File: src/rtl/instr_issue_seq.sv
// Instruction sequencer: walks a small instruction store and issues each word to the
// R-type datapath under valid/ready, then samples tr_zf after RES_LAT cycles. Build macro: SEQ_LOOP_EN.
module instr_issue_seq #(
  parameter int          AW        = 4,
  parameter int          RES_LAT   = 2,
  parameter logic [31:0] HALT_WORD = 32'hFFFF_FFFF
) (
  input  logic          clk,
  input  logic          rst,
  input  logic          load_en,
  input  logic [AW-1:0] load_addr,
  input  logic [31:0]   load_data,
  input  logic          start,
  input  logic          instr_ready,
  input  logic          tr_zf,
  output logic [31:0]   instruccion_r,
  output logic          instr_valid,
  output logic [AW-1:0] pc,
  output logic [AW:0]   zf_count,
  output logic          last_zf,
  output logic          busy,
  output logic          done
);

  typedef enum logic [2:0] {
    S_IDLE, S_FETCH, S_READ, S_ISSUE, S_WAIT, S_DONE
  } state_t;

  localparam logic [3:0] LAT_INIT = 4'(RES_LAT - 1);

  state_t        r_state, w_next;
  logic [31:0]   r_mem [2**AW];
  logic [31:0]   r_rdata;
  logic [31:0]   r_instr;
  logic [AW-1:0] r_faddr;
  logic [AW-1:0] r_pc;
  logic [AW:0]   r_zf_count;
  logic          r_last_zf;
  logic [3:0]    r_lat_cnt;

  logic w_busy, w_start_run, w_accept, w_sample, w_halt, w_last_addr;

  assign w_busy      = (r_state == S_FETCH) || (r_state == S_READ) ||
                       (r_state == S_ISSUE) || (r_state == S_WAIT);
  assign w_start_run = start && ((r_state == S_IDLE) || (r_state == S_DONE));
  assign w_accept    = (r_state == S_ISSUE) && instr_ready;
  assign w_sample    = (r_state == S_WAIT) && (r_lat_cnt == '0);
  assign w_halt      = (r_rdata == HALT_WORD);
  assign w_last_addr = (r_faddr == {AW{1'b1}});

  // NOTE: the store has no reset; contents survive rst and need no reset fan-out.
  always_ff @(posedge clk) begin
    if (load_en && !w_busy)
      r_mem[load_addr] <= load_data;
    r_rdata <= r_mem[r_faddr];
  end

  always_ff @(posedge clk or posedge rst) begin
    if (rst) r_state <= S_IDLE;
    else     r_state <= w_next;
  end

  // NOTE: every output of this block gets a default first so no latch is inferred.
  always_comb begin
    w_next = r_state;
    case (r_state)
      S_IDLE, S_DONE: if (start) w_next = S_FETCH;
      S_FETCH:        w_next = S_READ;
      S_READ:         w_next = w_halt ? S_DONE : S_ISSUE;
      S_ISSUE:        if (instr_ready) w_next = S_WAIT;
      S_WAIT: begin
        if (w_sample) begin
`ifdef SEQ_LOOP_EN
          w_next = S_FETCH;
`else
          w_next = w_last_addr ? S_DONE : S_FETCH;
`endif
        end
      end
      default:        w_next = S_IDLE;
    endcase
  end

  // r_faddr walks the store; r_pc only takes a new address once that word is issued,
  // so a HALT fetch leaves pc on the last-issued instruction.
  always_ff @(posedge clk or posedge rst) begin
    if (rst) begin
      r_faddr    <= '0;
      r_pc       <= '0;
      r_instr    <= '0;
      r_zf_count <= '0;
      r_last_zf  <= 1'b0;
      r_lat_cnt  <= '0;
    end else begin
      if (w_start_run) begin
        r_faddr    <= '0;
        r_pc       <= '0;
        r_zf_count <= '0;
        r_last_zf  <= 1'b0;
      end
      if ((r_state == S_READ) && !w_halt) begin
        r_instr <= r_rdata;
        r_pc    <= r_faddr;
      end
      if (w_accept)
        r_lat_cnt <= LAT_INIT;
      else if ((r_state == S_WAIT) && (r_lat_cnt != '0))
        r_lat_cnt <= r_lat_cnt - 4'd1;
      if (w_sample) begin
        r_last_zf <= tr_zf;
        if (tr_zf && (r_zf_count != {(AW+1){1'b1}}))
          r_zf_count <= r_zf_count + 1'b1;
`ifdef SEQ_LOOP_EN
        r_faddr <= r_faddr + 1'b1;
`else
        if (!w_last_addr)
          r_faddr <= r_faddr + 1'b1;
`endif
      end
    end
  end

  assign instruccion_r = r_instr;
  assign instr_valid   = (r_state == S_ISSUE);
  assign pc            = r_pc;
  assign zf_count      = r_zf_count;
  assign last_zf       = r_last_zf;
  assign busy          = w_busy;
  assign done          = (r_state == S_DONE);

endmodule

File: config.mk
export PLATFORM = asap7
export DESIGN_NAME = instr_issue_seq
export DESIGN_NICKNAME = d
export VERILOG_FILES = /design/src/rtl/instr_issue_seq.sv
export SDC_FILE = /design/constraint.sdc
export NUM_CORES = 1
export LEC_CHECK = 0
export BUFFER_PORTS_ARGS = -buffer_cell BUFx2_ASAP7_75t_R
export CORE_MARGIN = 1
export CORE_UTILIZATION = 50
export CORNER = BC
export CTS_CLUSTER_DIAMETER = 30
export CTS_CLUSTER_SIZE = 25
export DETAILED_ROUTE_END_ITERATION = 6
export PLACE_DENSITY = 0.82
export SETUP_SLACK_MARGIN = 10.0
export SYNTH_ARGS = -nofsm -noshare
export SYNTH_HDL_FRONTEND = slang
export SYNTH_SLANG_ARGS = --single-unit
File: constraint.sdc
# times in ps, capacitances in fF
create_clock -name clk -period 243 [get_ports clk]
set_input_delay 72.9 -clock clk [delete_from_list [all_inputs] [get_ports clk]]
set_output_delay 72.9 -clock clk [all_outputs]
set_load 2 [all_outputs]
==> impl_metrics.py, run 1 <==
metrics = {
    "clock_network": {
        "cts_tree": "done",
        "cts.sinks": 597,
        "insertion_delay_ps": 80,
        "clk_path_buf_depth": 3,
        "path_clk_slew_ps": 17,
        "cts_buffers": 27,
        "cts-root-buf": "BUFx8",
        "hold_buffers": 0,
        "h-tree-depth": 1,
    },
    "route": {
        "m4_length_um": 1390,
        "m3_length_um": 4610,
        "drtPass1Iterations": 4,
        "ant_nets": 0,
        "drt_iter0_drc": 804,
        "drc_errors": 0,
        "avgViaCountPerCell": 8.40,
        "m2Wirelength_um": 2980,
        "routed.top_layer": "M6",
        "finalWirelength_um": 9190,
        "routedWlPerCell_um": 2.94,
        "vias": 26278,
    },
    "timing": {
        "max_freq_mhz": 3510,
        "fin_crit_sh": 1.17,
        "rsz0062_at_grt": "true",
        "fin_worst_skew_ps": 10.3,
        "period_needed_ps": 285,
        "hold_viol_final": 0,
        "whs_ps": 8.62,
        "final_max_slew_viol_count": 0,
        "setup_slack_ps": -41.8,
        "max_slew.worst_pin.slew_ps": 135,
        "setup_viol": 337,
        "slew_headroom": 0.578,
    },
    "worst_setup_path": {
        "cp-start-kind": "register",
        "end_kind": "primary output",
        "worst_ep_required_time_ps": 170,
        "rr_startpoint": "r_state[1]",
        "cp_max_fo": 2,
        "path_class": "register to primary output",
        "crit_start": "r_state[0]",
        "critPathArrivalTime_ps": 212,
    },
    "pwr": {
        "p_per_area_nw_per_um2": 42000,
        "peakVddDrop_uv": 13900,
        "leakage_nw": 274,
    },
    "global_routing": {
        "grt-ovfl-total": 0,
        "grt_first_pass_wirelength_um": 12700,
        "grt_max_degree": 77,
        "grt_pass1_vias": 23106,
        "grt_use_total": 0.111,
    },
    "worst_hold_path": {
        "hold_path.class": "input pin to register",
        "min_from": "tr_zf",
    },
    "floorplan": {
        "io_pins": 87,
        "initial_core_util": 0.503,
        "fp.coreArea_sq_um": 761,
        "die_area_sq_um": 881,
        "die_w_um": 29.7,
        "die_h_um": 29.7,
        "rows": 102,
    },
    "outcome": {
        "violations": "negative setup slack",
        "outcome": "finished with violations",
    },
    "yosys": {
        "ys.flop_type": "DFFHQNx1",
        "synth_area_sq_um": 383,
        "ys_async_sr_fraction": 0.0888,
        "yosys_warnings": 1,
        "ys_seq_elements": 597,
        "synth_cell_type_count": 38,
        "avgSynthCellArea_sq_um": 0.140,
        "postSynthCellCount": 2738,
        "seq_area_frac_synth": 0.466,
    },
    "final_layout": {
        "drive_above_1_share": 0.300,
        "final_util": 0.549,
        "num-fill-cells": 3275,
        "final_common_cell": "DFFHQNx1",
        "layoutNonFillerInstCount": 3127,
        "syn2layout_area_growth_pct": 9.14,
        "final_cell_mix": "DFFHQNx1, AO21x1, NOR2x1, AO21x2, AND2x2",
        "antennaDiodeCount": 0,
        "nets": 2906,
    },
    "placed_design": {
        "pre_cts_ws_ps": 7.80,
        "dpl.hpwl_um": 5540,
        "portBuffers": 86,
        "gp_congestion": 0.576,
        "place_inst": 2992,
    },
    "run": {
        "max-cap-violations": 0,
    },
}
through the flow:
stage               TNS, ps  total power, mW  area [sq um]
CTS                   -89.7             17.2           399
global route          -4091             18.0           418
global placement          0             14.8           388
detailed placement        0             14.9           388
finish                -2481             17.6           418
floorplan                 0             14.1           386
path summary, 6_finish.rpt:
kind	slack, ps	cells past startpoint	endpoint
min reg2reg	35	1	r_mem[15][27]
min	9	2	last_zf
min in group asynchronous	27	3	instruccion_r[15]
max reg2reg	-21	10	r_mem[6][14]
max	-42	5	busy
max in group asynchronous	177	3	r_lat_cnt[3]
synth_stat cells, types with 2 or more instances:
library cell	number	area share
AND2x2	141	0.032
AND3x1	97	0.022
AND4x1	8	0.0021
AND5x1	6	0.0018
AND5x2	6	0.0046
AO21x1	488	0.11
AO21x2	166	0.044
AO221x1	129	0.049
AO32x1	3	0.00091
AOI211x1	2	0.00091
AOI21x1	42	0.013
BUFx12f	27	0.018
BUFx2	159	0.030
BUFx3	48	0.011
BUFx4f	3	0.00091
BUFx6f	17	0.0065
DFFASRHQNx1	53	0.052
DFFHQNx1	544	0.41
INVx1	66	0.0075
NAND2x1	134	0.031
NOR2x1	416	0.095
NOR3x1	3	0.0013
OA211x2	2	0.00061
OA21x2	102	0.027
OAI21x1	43	0.013
OR3x1	7	0.0016
OR4x1	8	0.0021
OR5x1	6	0.0018
XNOR2x2	3	0.0013
area by class of cell:
cell class,instances,area [sq um],area share
sequential,597,179,0.427
tap,256,7.46,0.0178
tie,53,2.32,0.00554
timing repair buffer,300,36.4,0.0871
clock inverter,1,0.146,0.000348
clock buffer,35,8.97,0.0214
inverter,67,3.18,0.00760
multi-input combinational,1818,181,0.433
flip-flops by register name (all words and copies together) (netlist names):
name / cells
instruccion_r: 32
last_zf: 1
pc: 4
r_faddr: 4
r_lat_cnt: 4
r_mem: 512
r_rdata: 32
r_state: 3
zf_count: 5
kinds of logic (layout without fill, tap and decap cells):
logic type / Yosys count / count (layout) / share of synthesized area
AOI/OAI and AO/OA: 979 / 979 / 0.261
xor gates and xnor gates: 3 / 3 / 0.00126
adders and majority gates: 1 / 1 / 0.000342
buffers and inverters: 322 / 403 / 0.0751
DFF: 597 / 597 / 0.466
other: 1 / 53 / 0.000114
and+or+nand+nor: 835 / 835 / 0.196
routing by layer:
| layer | track usage | vias up |
|---|---|---|
| M7 | 0 | - |
| M6 | 0 | 0 |
| M5 | 0.0155 | 10 |
| M4 | 0.0222 | 175 |
| M3 | 0.240 | 2307 |
| M2 | 0.257 | 14246 |
| M1 | - | 9540 |
worst max-delay path, cell delays in order, from the launching register on:
cell,delay (ps)
DFFASRHQNx1,46
AND2x4,18
XNOR2x2,31
INVx3,9
BUFx6f,13
BUFx6f,11
where the power goes:
| part | switching, mW | internal (mW) |
|---|---|---|
| Sequential | 1.46 | 7.11 |
| Combinational | 2.72 | 4.04 |
| Clock | 1.21 | 1.04 |
timing repair:
| item | CTS | global route |
|---|---|---|
| setup buffers | 12 | 52 |
| endpoints found under the setup margin | 32 | 164 |
| resized for setup | 26 | 221 |
| cloned | 0 | 36 |
| pin swaps | 5 | 24 |
Note: power is estimated with default switching activity, not from simulation.
==> run 2, diff against run 1 <==
CORE_MARGIN = 2.5   (was 1)
CORE_UTILIZATION = 45   (was 50)
PLACE_DENSITY = 0.76   (was 0.82)
==> impl_metrics.py, run 2 (synthesized netlist as in run 1, its figures left out) <==
metrics = {
    "final_layout": {
        "final_common_cell": "DFFHQNx1",
        "largest_reg_flops": 512,
        "layoutNonFillerInstCount": 3197,
        "nets": 2966,
        "final_cell_mix": "DFFHQNx1, AO21x1, NOR2x1, AO21x2, NOR2x2",
        "drive_above_1_share": 0.346,
        "syn2layout_area_growth_pct": 14.1,
        "regMostFlops": "r_mem",
        "antennaDiodeCount": 0,
    },
    "clock_network": {
        "cts_tree": "done",
        "insertion_delay_ps": 78,
        "clk_path_buf_depth": 3,
        "cts-root-buf": "BUFx8",
        "h-tree-depth": 1,
        "cts_buffers": 27,
        "cts.sinks": 597,
        "path_clk_slew_ps": 17,
        "hold_buffers": 0,
    },
    "pwr": {
        "leakage_nw": 296,
        "power_mw": 17.9,
        "peakVddDrop_uv": 12900,
        "p_per_area_nw_per_um2": 41000,
    },
    "worst_setup_path": {
        "crit_buf_inv": 2,
        "cp_top_family": "flip-flops",
        "critPathArrivalTime_ps": 197,
        "cp-start-kind": "register",
        "end_kind": "primary output",
        "crit_chain": "AND2x4 > XNOR2x2 > INVx3 > BUFx6f",
        "worst_ep_required_time_ps": 170,
        "critPathMaxStageDelay_ps": 45,
        "path_class": "register to primary output",
        "cp_max_fo": 4,
        "cp_slowest_cell": "DFFASRHQNx1",
    },
    "timing": {
        "max_slew.worst_pin.slew_ps": 128,
        "slew_headroom": 0.600,
        "fin_crit_sh": 1.11,
        "final_max_slew_viol_count": 0,
        "setup_viol": 197,
        "setup_slack_ps": -26.7,
        "period_needed_ps": 270,
        "rsz0062_at_grt": "true",
        "max_freq_mhz": 3710,
        "finalSetupTns_ps": -1028,
        "hold_viol_final": 0,
        "fin_worst_skew_ps": 9.31,
    },
    "route": {
        "vias": 27263,
        "routedWlPerCell_um": 3.12,
        "drt_iter0_drc": 707,
        "drtPass1Iterations": 4,
        "ant_nets": 0,
        "avgViaCountPerCell": 8.53,
        "finalWirelength_um": 9980,
        "drc_errors": 0,
    },
    "placed_design": {
        "dpl.hpwl_um": 5700,
        "pre_cts_ws_ps": 7.59,
        "portBuffers": 86,
        "place_inst": 3007,
        "gp_congestion": 0.570,
    },
    "floorplan": {
        "die_w_um": 34.2,
        "fp.coreArea_sq_um": 841,
        "rows": 107,
        "initial_core_util": 0.456,
        "io_pins": 87,
        "die_h_um": 34.2,
        "die_area_sq_um": 1170,
    },
    "outcome": {
        "violations": "negative setup slack",
        "outcome": "finished with violations",
    },
    "global_routing": {
        "grt_max_degree": 68,
        "grt_first_pass_wirelength_um": 13000,
        "grt_pass1_vias": 23100,
        "grt_use_total": 0.0866,
        "grt-ovfl-total": 0,
    },
    "worst_hold_path": {
        "hold_path.class": "input pin to register",
    },
    "run": {
        "max-cap-violations": 0,
    },
}
-- run 2: what timing repair did --
item	4_1_cts	5_1_grt
cloned	3	66
pin swaps	6	22
setup buffers	15	76
resized for setup	43	421
endpoints found under the setup margin	24	333
-- run 2: layout make-up --
cell class,instances,area (sq um)
tie,53,2.32
tap,268,7.81
multi-input combinational,1820,187
fill,3521,403
sequential,597,179
timing repair buffer,358,49.1
inverter,67,3.16
clock buffer,34,8.89
-- run 2: worst paths after layout --
path	end	slack, ps	startpoint	depth (start not counted)
worst min-delay path	last_zf	9	tr_zf	2
worst min register to register	r_mem[15][14]	35	r_mem[15][14]	1
max in group asynchronous	instruccion_r[26]	160	rst	3
min in group asynchronous	instruccion_r[11]	14	rst	2
worst max-delay path	busy	-27	r_state[0]	4
worst max register to register	r_mem[6][6]	-18	r_state[1]	10
-- run 2: report_power, final --
group	internal (mW)	total [mW]	switching, mW
Sequential	7.11	8.66	1.55
Clock	1.03	2.24	1.21
Combinational	4.26	7.02	2.76
Total	12.4	17.9	5.52
-- run 2: per-stage QoR --
stage	hold slack, ps	cell area (sq um)	utilization
global route	6.22	437	0.520
floorplan	34.0	386	-
detailed placement	34.9	389	0.463
finish	9.45	437	0.520
global placement	34.7	389	0.463
CTS	6.73	402	0.478
-- run 2: worst reg2reg max path, stage delays in order, from the launching register on --
cell	delay (ps)
DFFASRHQNx1	46
AND2x4	19
XNOR2x2	26
BUFx3	20
BUFx6f	15
BUFx12f	15
AND5x2	41
BUFx6f	24
BUFx12f	14
NOR2x2	18
AO21x2	18
-- run 2: per-layer routing --
layer	part of all wire	global-route usage	up-vias	wire length, um
M1	-	-	9666	-
M2	0.33	0.206	15047	3340
M3	0.49	0.183	2343	4860
M4	0.15	0.0166	207	1500
M5	0.027	0.0108	0	274
M6	0	0	0	0
M7	0	0	-	0
==> run 3, diff against run 2 <==
CORE_ASPECT_RATIO = 0.75   (was not set)
PLACE_DENSITY = 0.74   (was 0.76)
clock period = 310 ps   (was 243 ps; I/O delays follow)
==> impl_metrics.py, run 3 (synthesized netlist as in run 1, its figures left out) <==
metrics = {
    "clock_network": {
        "insertion_delay_ps": 78,
        "cts.sinks": 597,
        "cts-root-buf": "BUFx8",
        "hold_buffers": 0,
        "clk_path_buf_depth": 3,
        "path_clk_slew_ps": 18,
        "cts_tree": "done",
        "h-tree-depth": 1,
        "cts_buffers": 27,
    },
    "final_layout": {
        "final_cell_mix": "DFFHQNx1, AO21x1, NOR2x1, AO21x2, AND2x2",
        "largest_reg_flops": 512,
        "syn2layout_area_growth_pct": 2.73,
        "nets": 2791,
        "final_common_cell": "DFFHQNx1",
        "antennaDiodeCount": 0,
        "final_util": 0.471,
        "regMostFlops": "r_mem",
        "drive_above_1_share": 0.241,
    },
    "run": {
        "max-cap-violations": 0,
    },
    "timing": {
        "rsz0062_at_grt": "true",
        "max_slew.worst_pin.slew_ps": 171,
        "hold_viol_final": 0,
        "final_max_slew_viol_count": 0,
        "period_needed_ps": 294,
        "setup_viol": 0,
        "setup_slack_ps": 16.1,
        "max_freq_mhz": 3400,
        "slew_headroom": 0.467,
        "fin_worst_skew_ps": 9.19,
        "fin_crit_sh": 0.948,
        "finalSetupTns_ps": 0,
    },
    "worst_setup_path": {
        "path_class": "register to primary output",
        "worst_ep_required_time_ps": 217,
        "crit_buf_inv": 2,
        "critPathMaxStageDelay_ps": 46,
        "rr_endpoint": "r_mem[15][4]",
        "crit_chain": "AND2x4 > XNOR2x2 > INVx3 > BUFx6f",
        "critPathArrivalTime_ps": 201,
        "rr_startpoint": "r_state[1]",
        "r2r_setup_slack_ps": 35,
        "r2r_cells": 7,
        "cp_max_fo": 4,
        "cp_slowest_cell": "DFFASRHQNx1",
        "end_kind": "primary output",
        "cp-start-kind": "register",
        "cp_top_family": "flip-flops",
    },
    "floorplan": {
        "die_h_um": 30.3,
        "die_area_sq_um": 1170,
        "rows": 92,
        "fp.coreArea_sq_um": 836,
        "io_pins": 87,
        "die_w_um": 38.7,
        "initial_core_util": 0.459,
    },
    "route": {
        "drc_errors": 0,
        "avgViaCountPerCell": 8.42,
        "routedWlPerCell_um": 2.85,
        "ant_nets": 0,
        "vias": 25142,
        "drtPass1Iterations": 4,
        "drt_iter0_drc": 778,
        "finalWirelength_um": 8520,
    },
    "outcome": {
        "outcome": "finished clean",
    },
    "pwr": {
        "leakage_nw": 237,
        "p_per_area_nw_per_um2": 33900,
        "power_mw": 13.4,
        "peakVddDrop_uv": 8900,
    },
    "global_routing": {
        "grt-ovfl-total": 0,
        "grt_use_total": 0.0843,
        "grt_pass1_vias": 22545,
        "grt_max_degree": 68,
        "grt_first_pass_wirelength_um": 12900,
    },
    "placed_design": {
        "pre_cts_ws_ps": 26.9,
        "dpl.hpwl_um": 5500,
        "gp_congestion": 0.561,
        "portBuffers": 86,
    },
    "worst_hold_path": {
        "hold_path.class": "input pin to asynchronous set/reset pin",
    },
}
-- run 3: cell count changes in the layout (fill, tap and decap cells not counted), sizes merged --
| cell | change |
|---|---|
| BUF | -172 |
| AND5 | -2 |
-- run 3: timing repair --
action / in CTS / in global routing
endpoints found under the setup margin: 3 / 3
setup buffers: 2 / 5
pin swaps: 2 / 2
gates resized for setup: 2 / 6
-- run 3: final cells by class --
class,instances,area (sq um)
Clock buffer,35,8.97
Fill cell,3734,442
Inverter,67,3.06
Multi-Input combinational cell,1818,177
Sequential cell,597,179
Tap cell,231,6.74
Tie cell,53,2.32
Timing Repair Buffer,185,17.3
-- run 3: per-layer routing --
layer / vias to the layer above / GRT usage / routed length, um
M1: 9309 / - / -
M2: 13902 / 0.213 / 3280
M3: 1786 / 0.164 / 3930
M4: 145 / 0.0199 / 1110
M5: 0 / 0.0128 / 213
M6: 0 / 0 / 0
M7: - / 0 / 0
-- run 3: how the worst max path moves through the flow --
stage,startpoint,endpoint,slack (ps),cells past startpoint
2_1_floorplan,load_addr[1],r_mem[2][10],46,8
3_3_place_gp,load_addr[1],r_mem[2][5],29,7
6_report,r_state[0],busy,16,4
5_1_grt,r_state[0],busy,8,4
3_5_place_dp,load_addr[1],r_mem[2][6],27,7
4_1_cts,r_state[1],instr_valid,10,4
-- run 3: per-stage QoR --
| stage | std cells | hold WS, ps | cell area, sq um |
|---|---|---|---|
| floorplan | 2790 | 34.0 | 386 |
| global placement | 2944 | 34.7 | 384 |
| detailed placement | 2944 | 35.0 | 384 |
| CTS | 2981 | 25.8 | 393 |
| global route | 2986 | 25.6 | 394 |
| finish | 2986 | 29.8 | 394 |
-- run 3: where the power goes --
group	switching (mW)	internal, mW
Combinational	2.03	2.94
Clock	0.941	0.808
Sequential	1.07	5.57
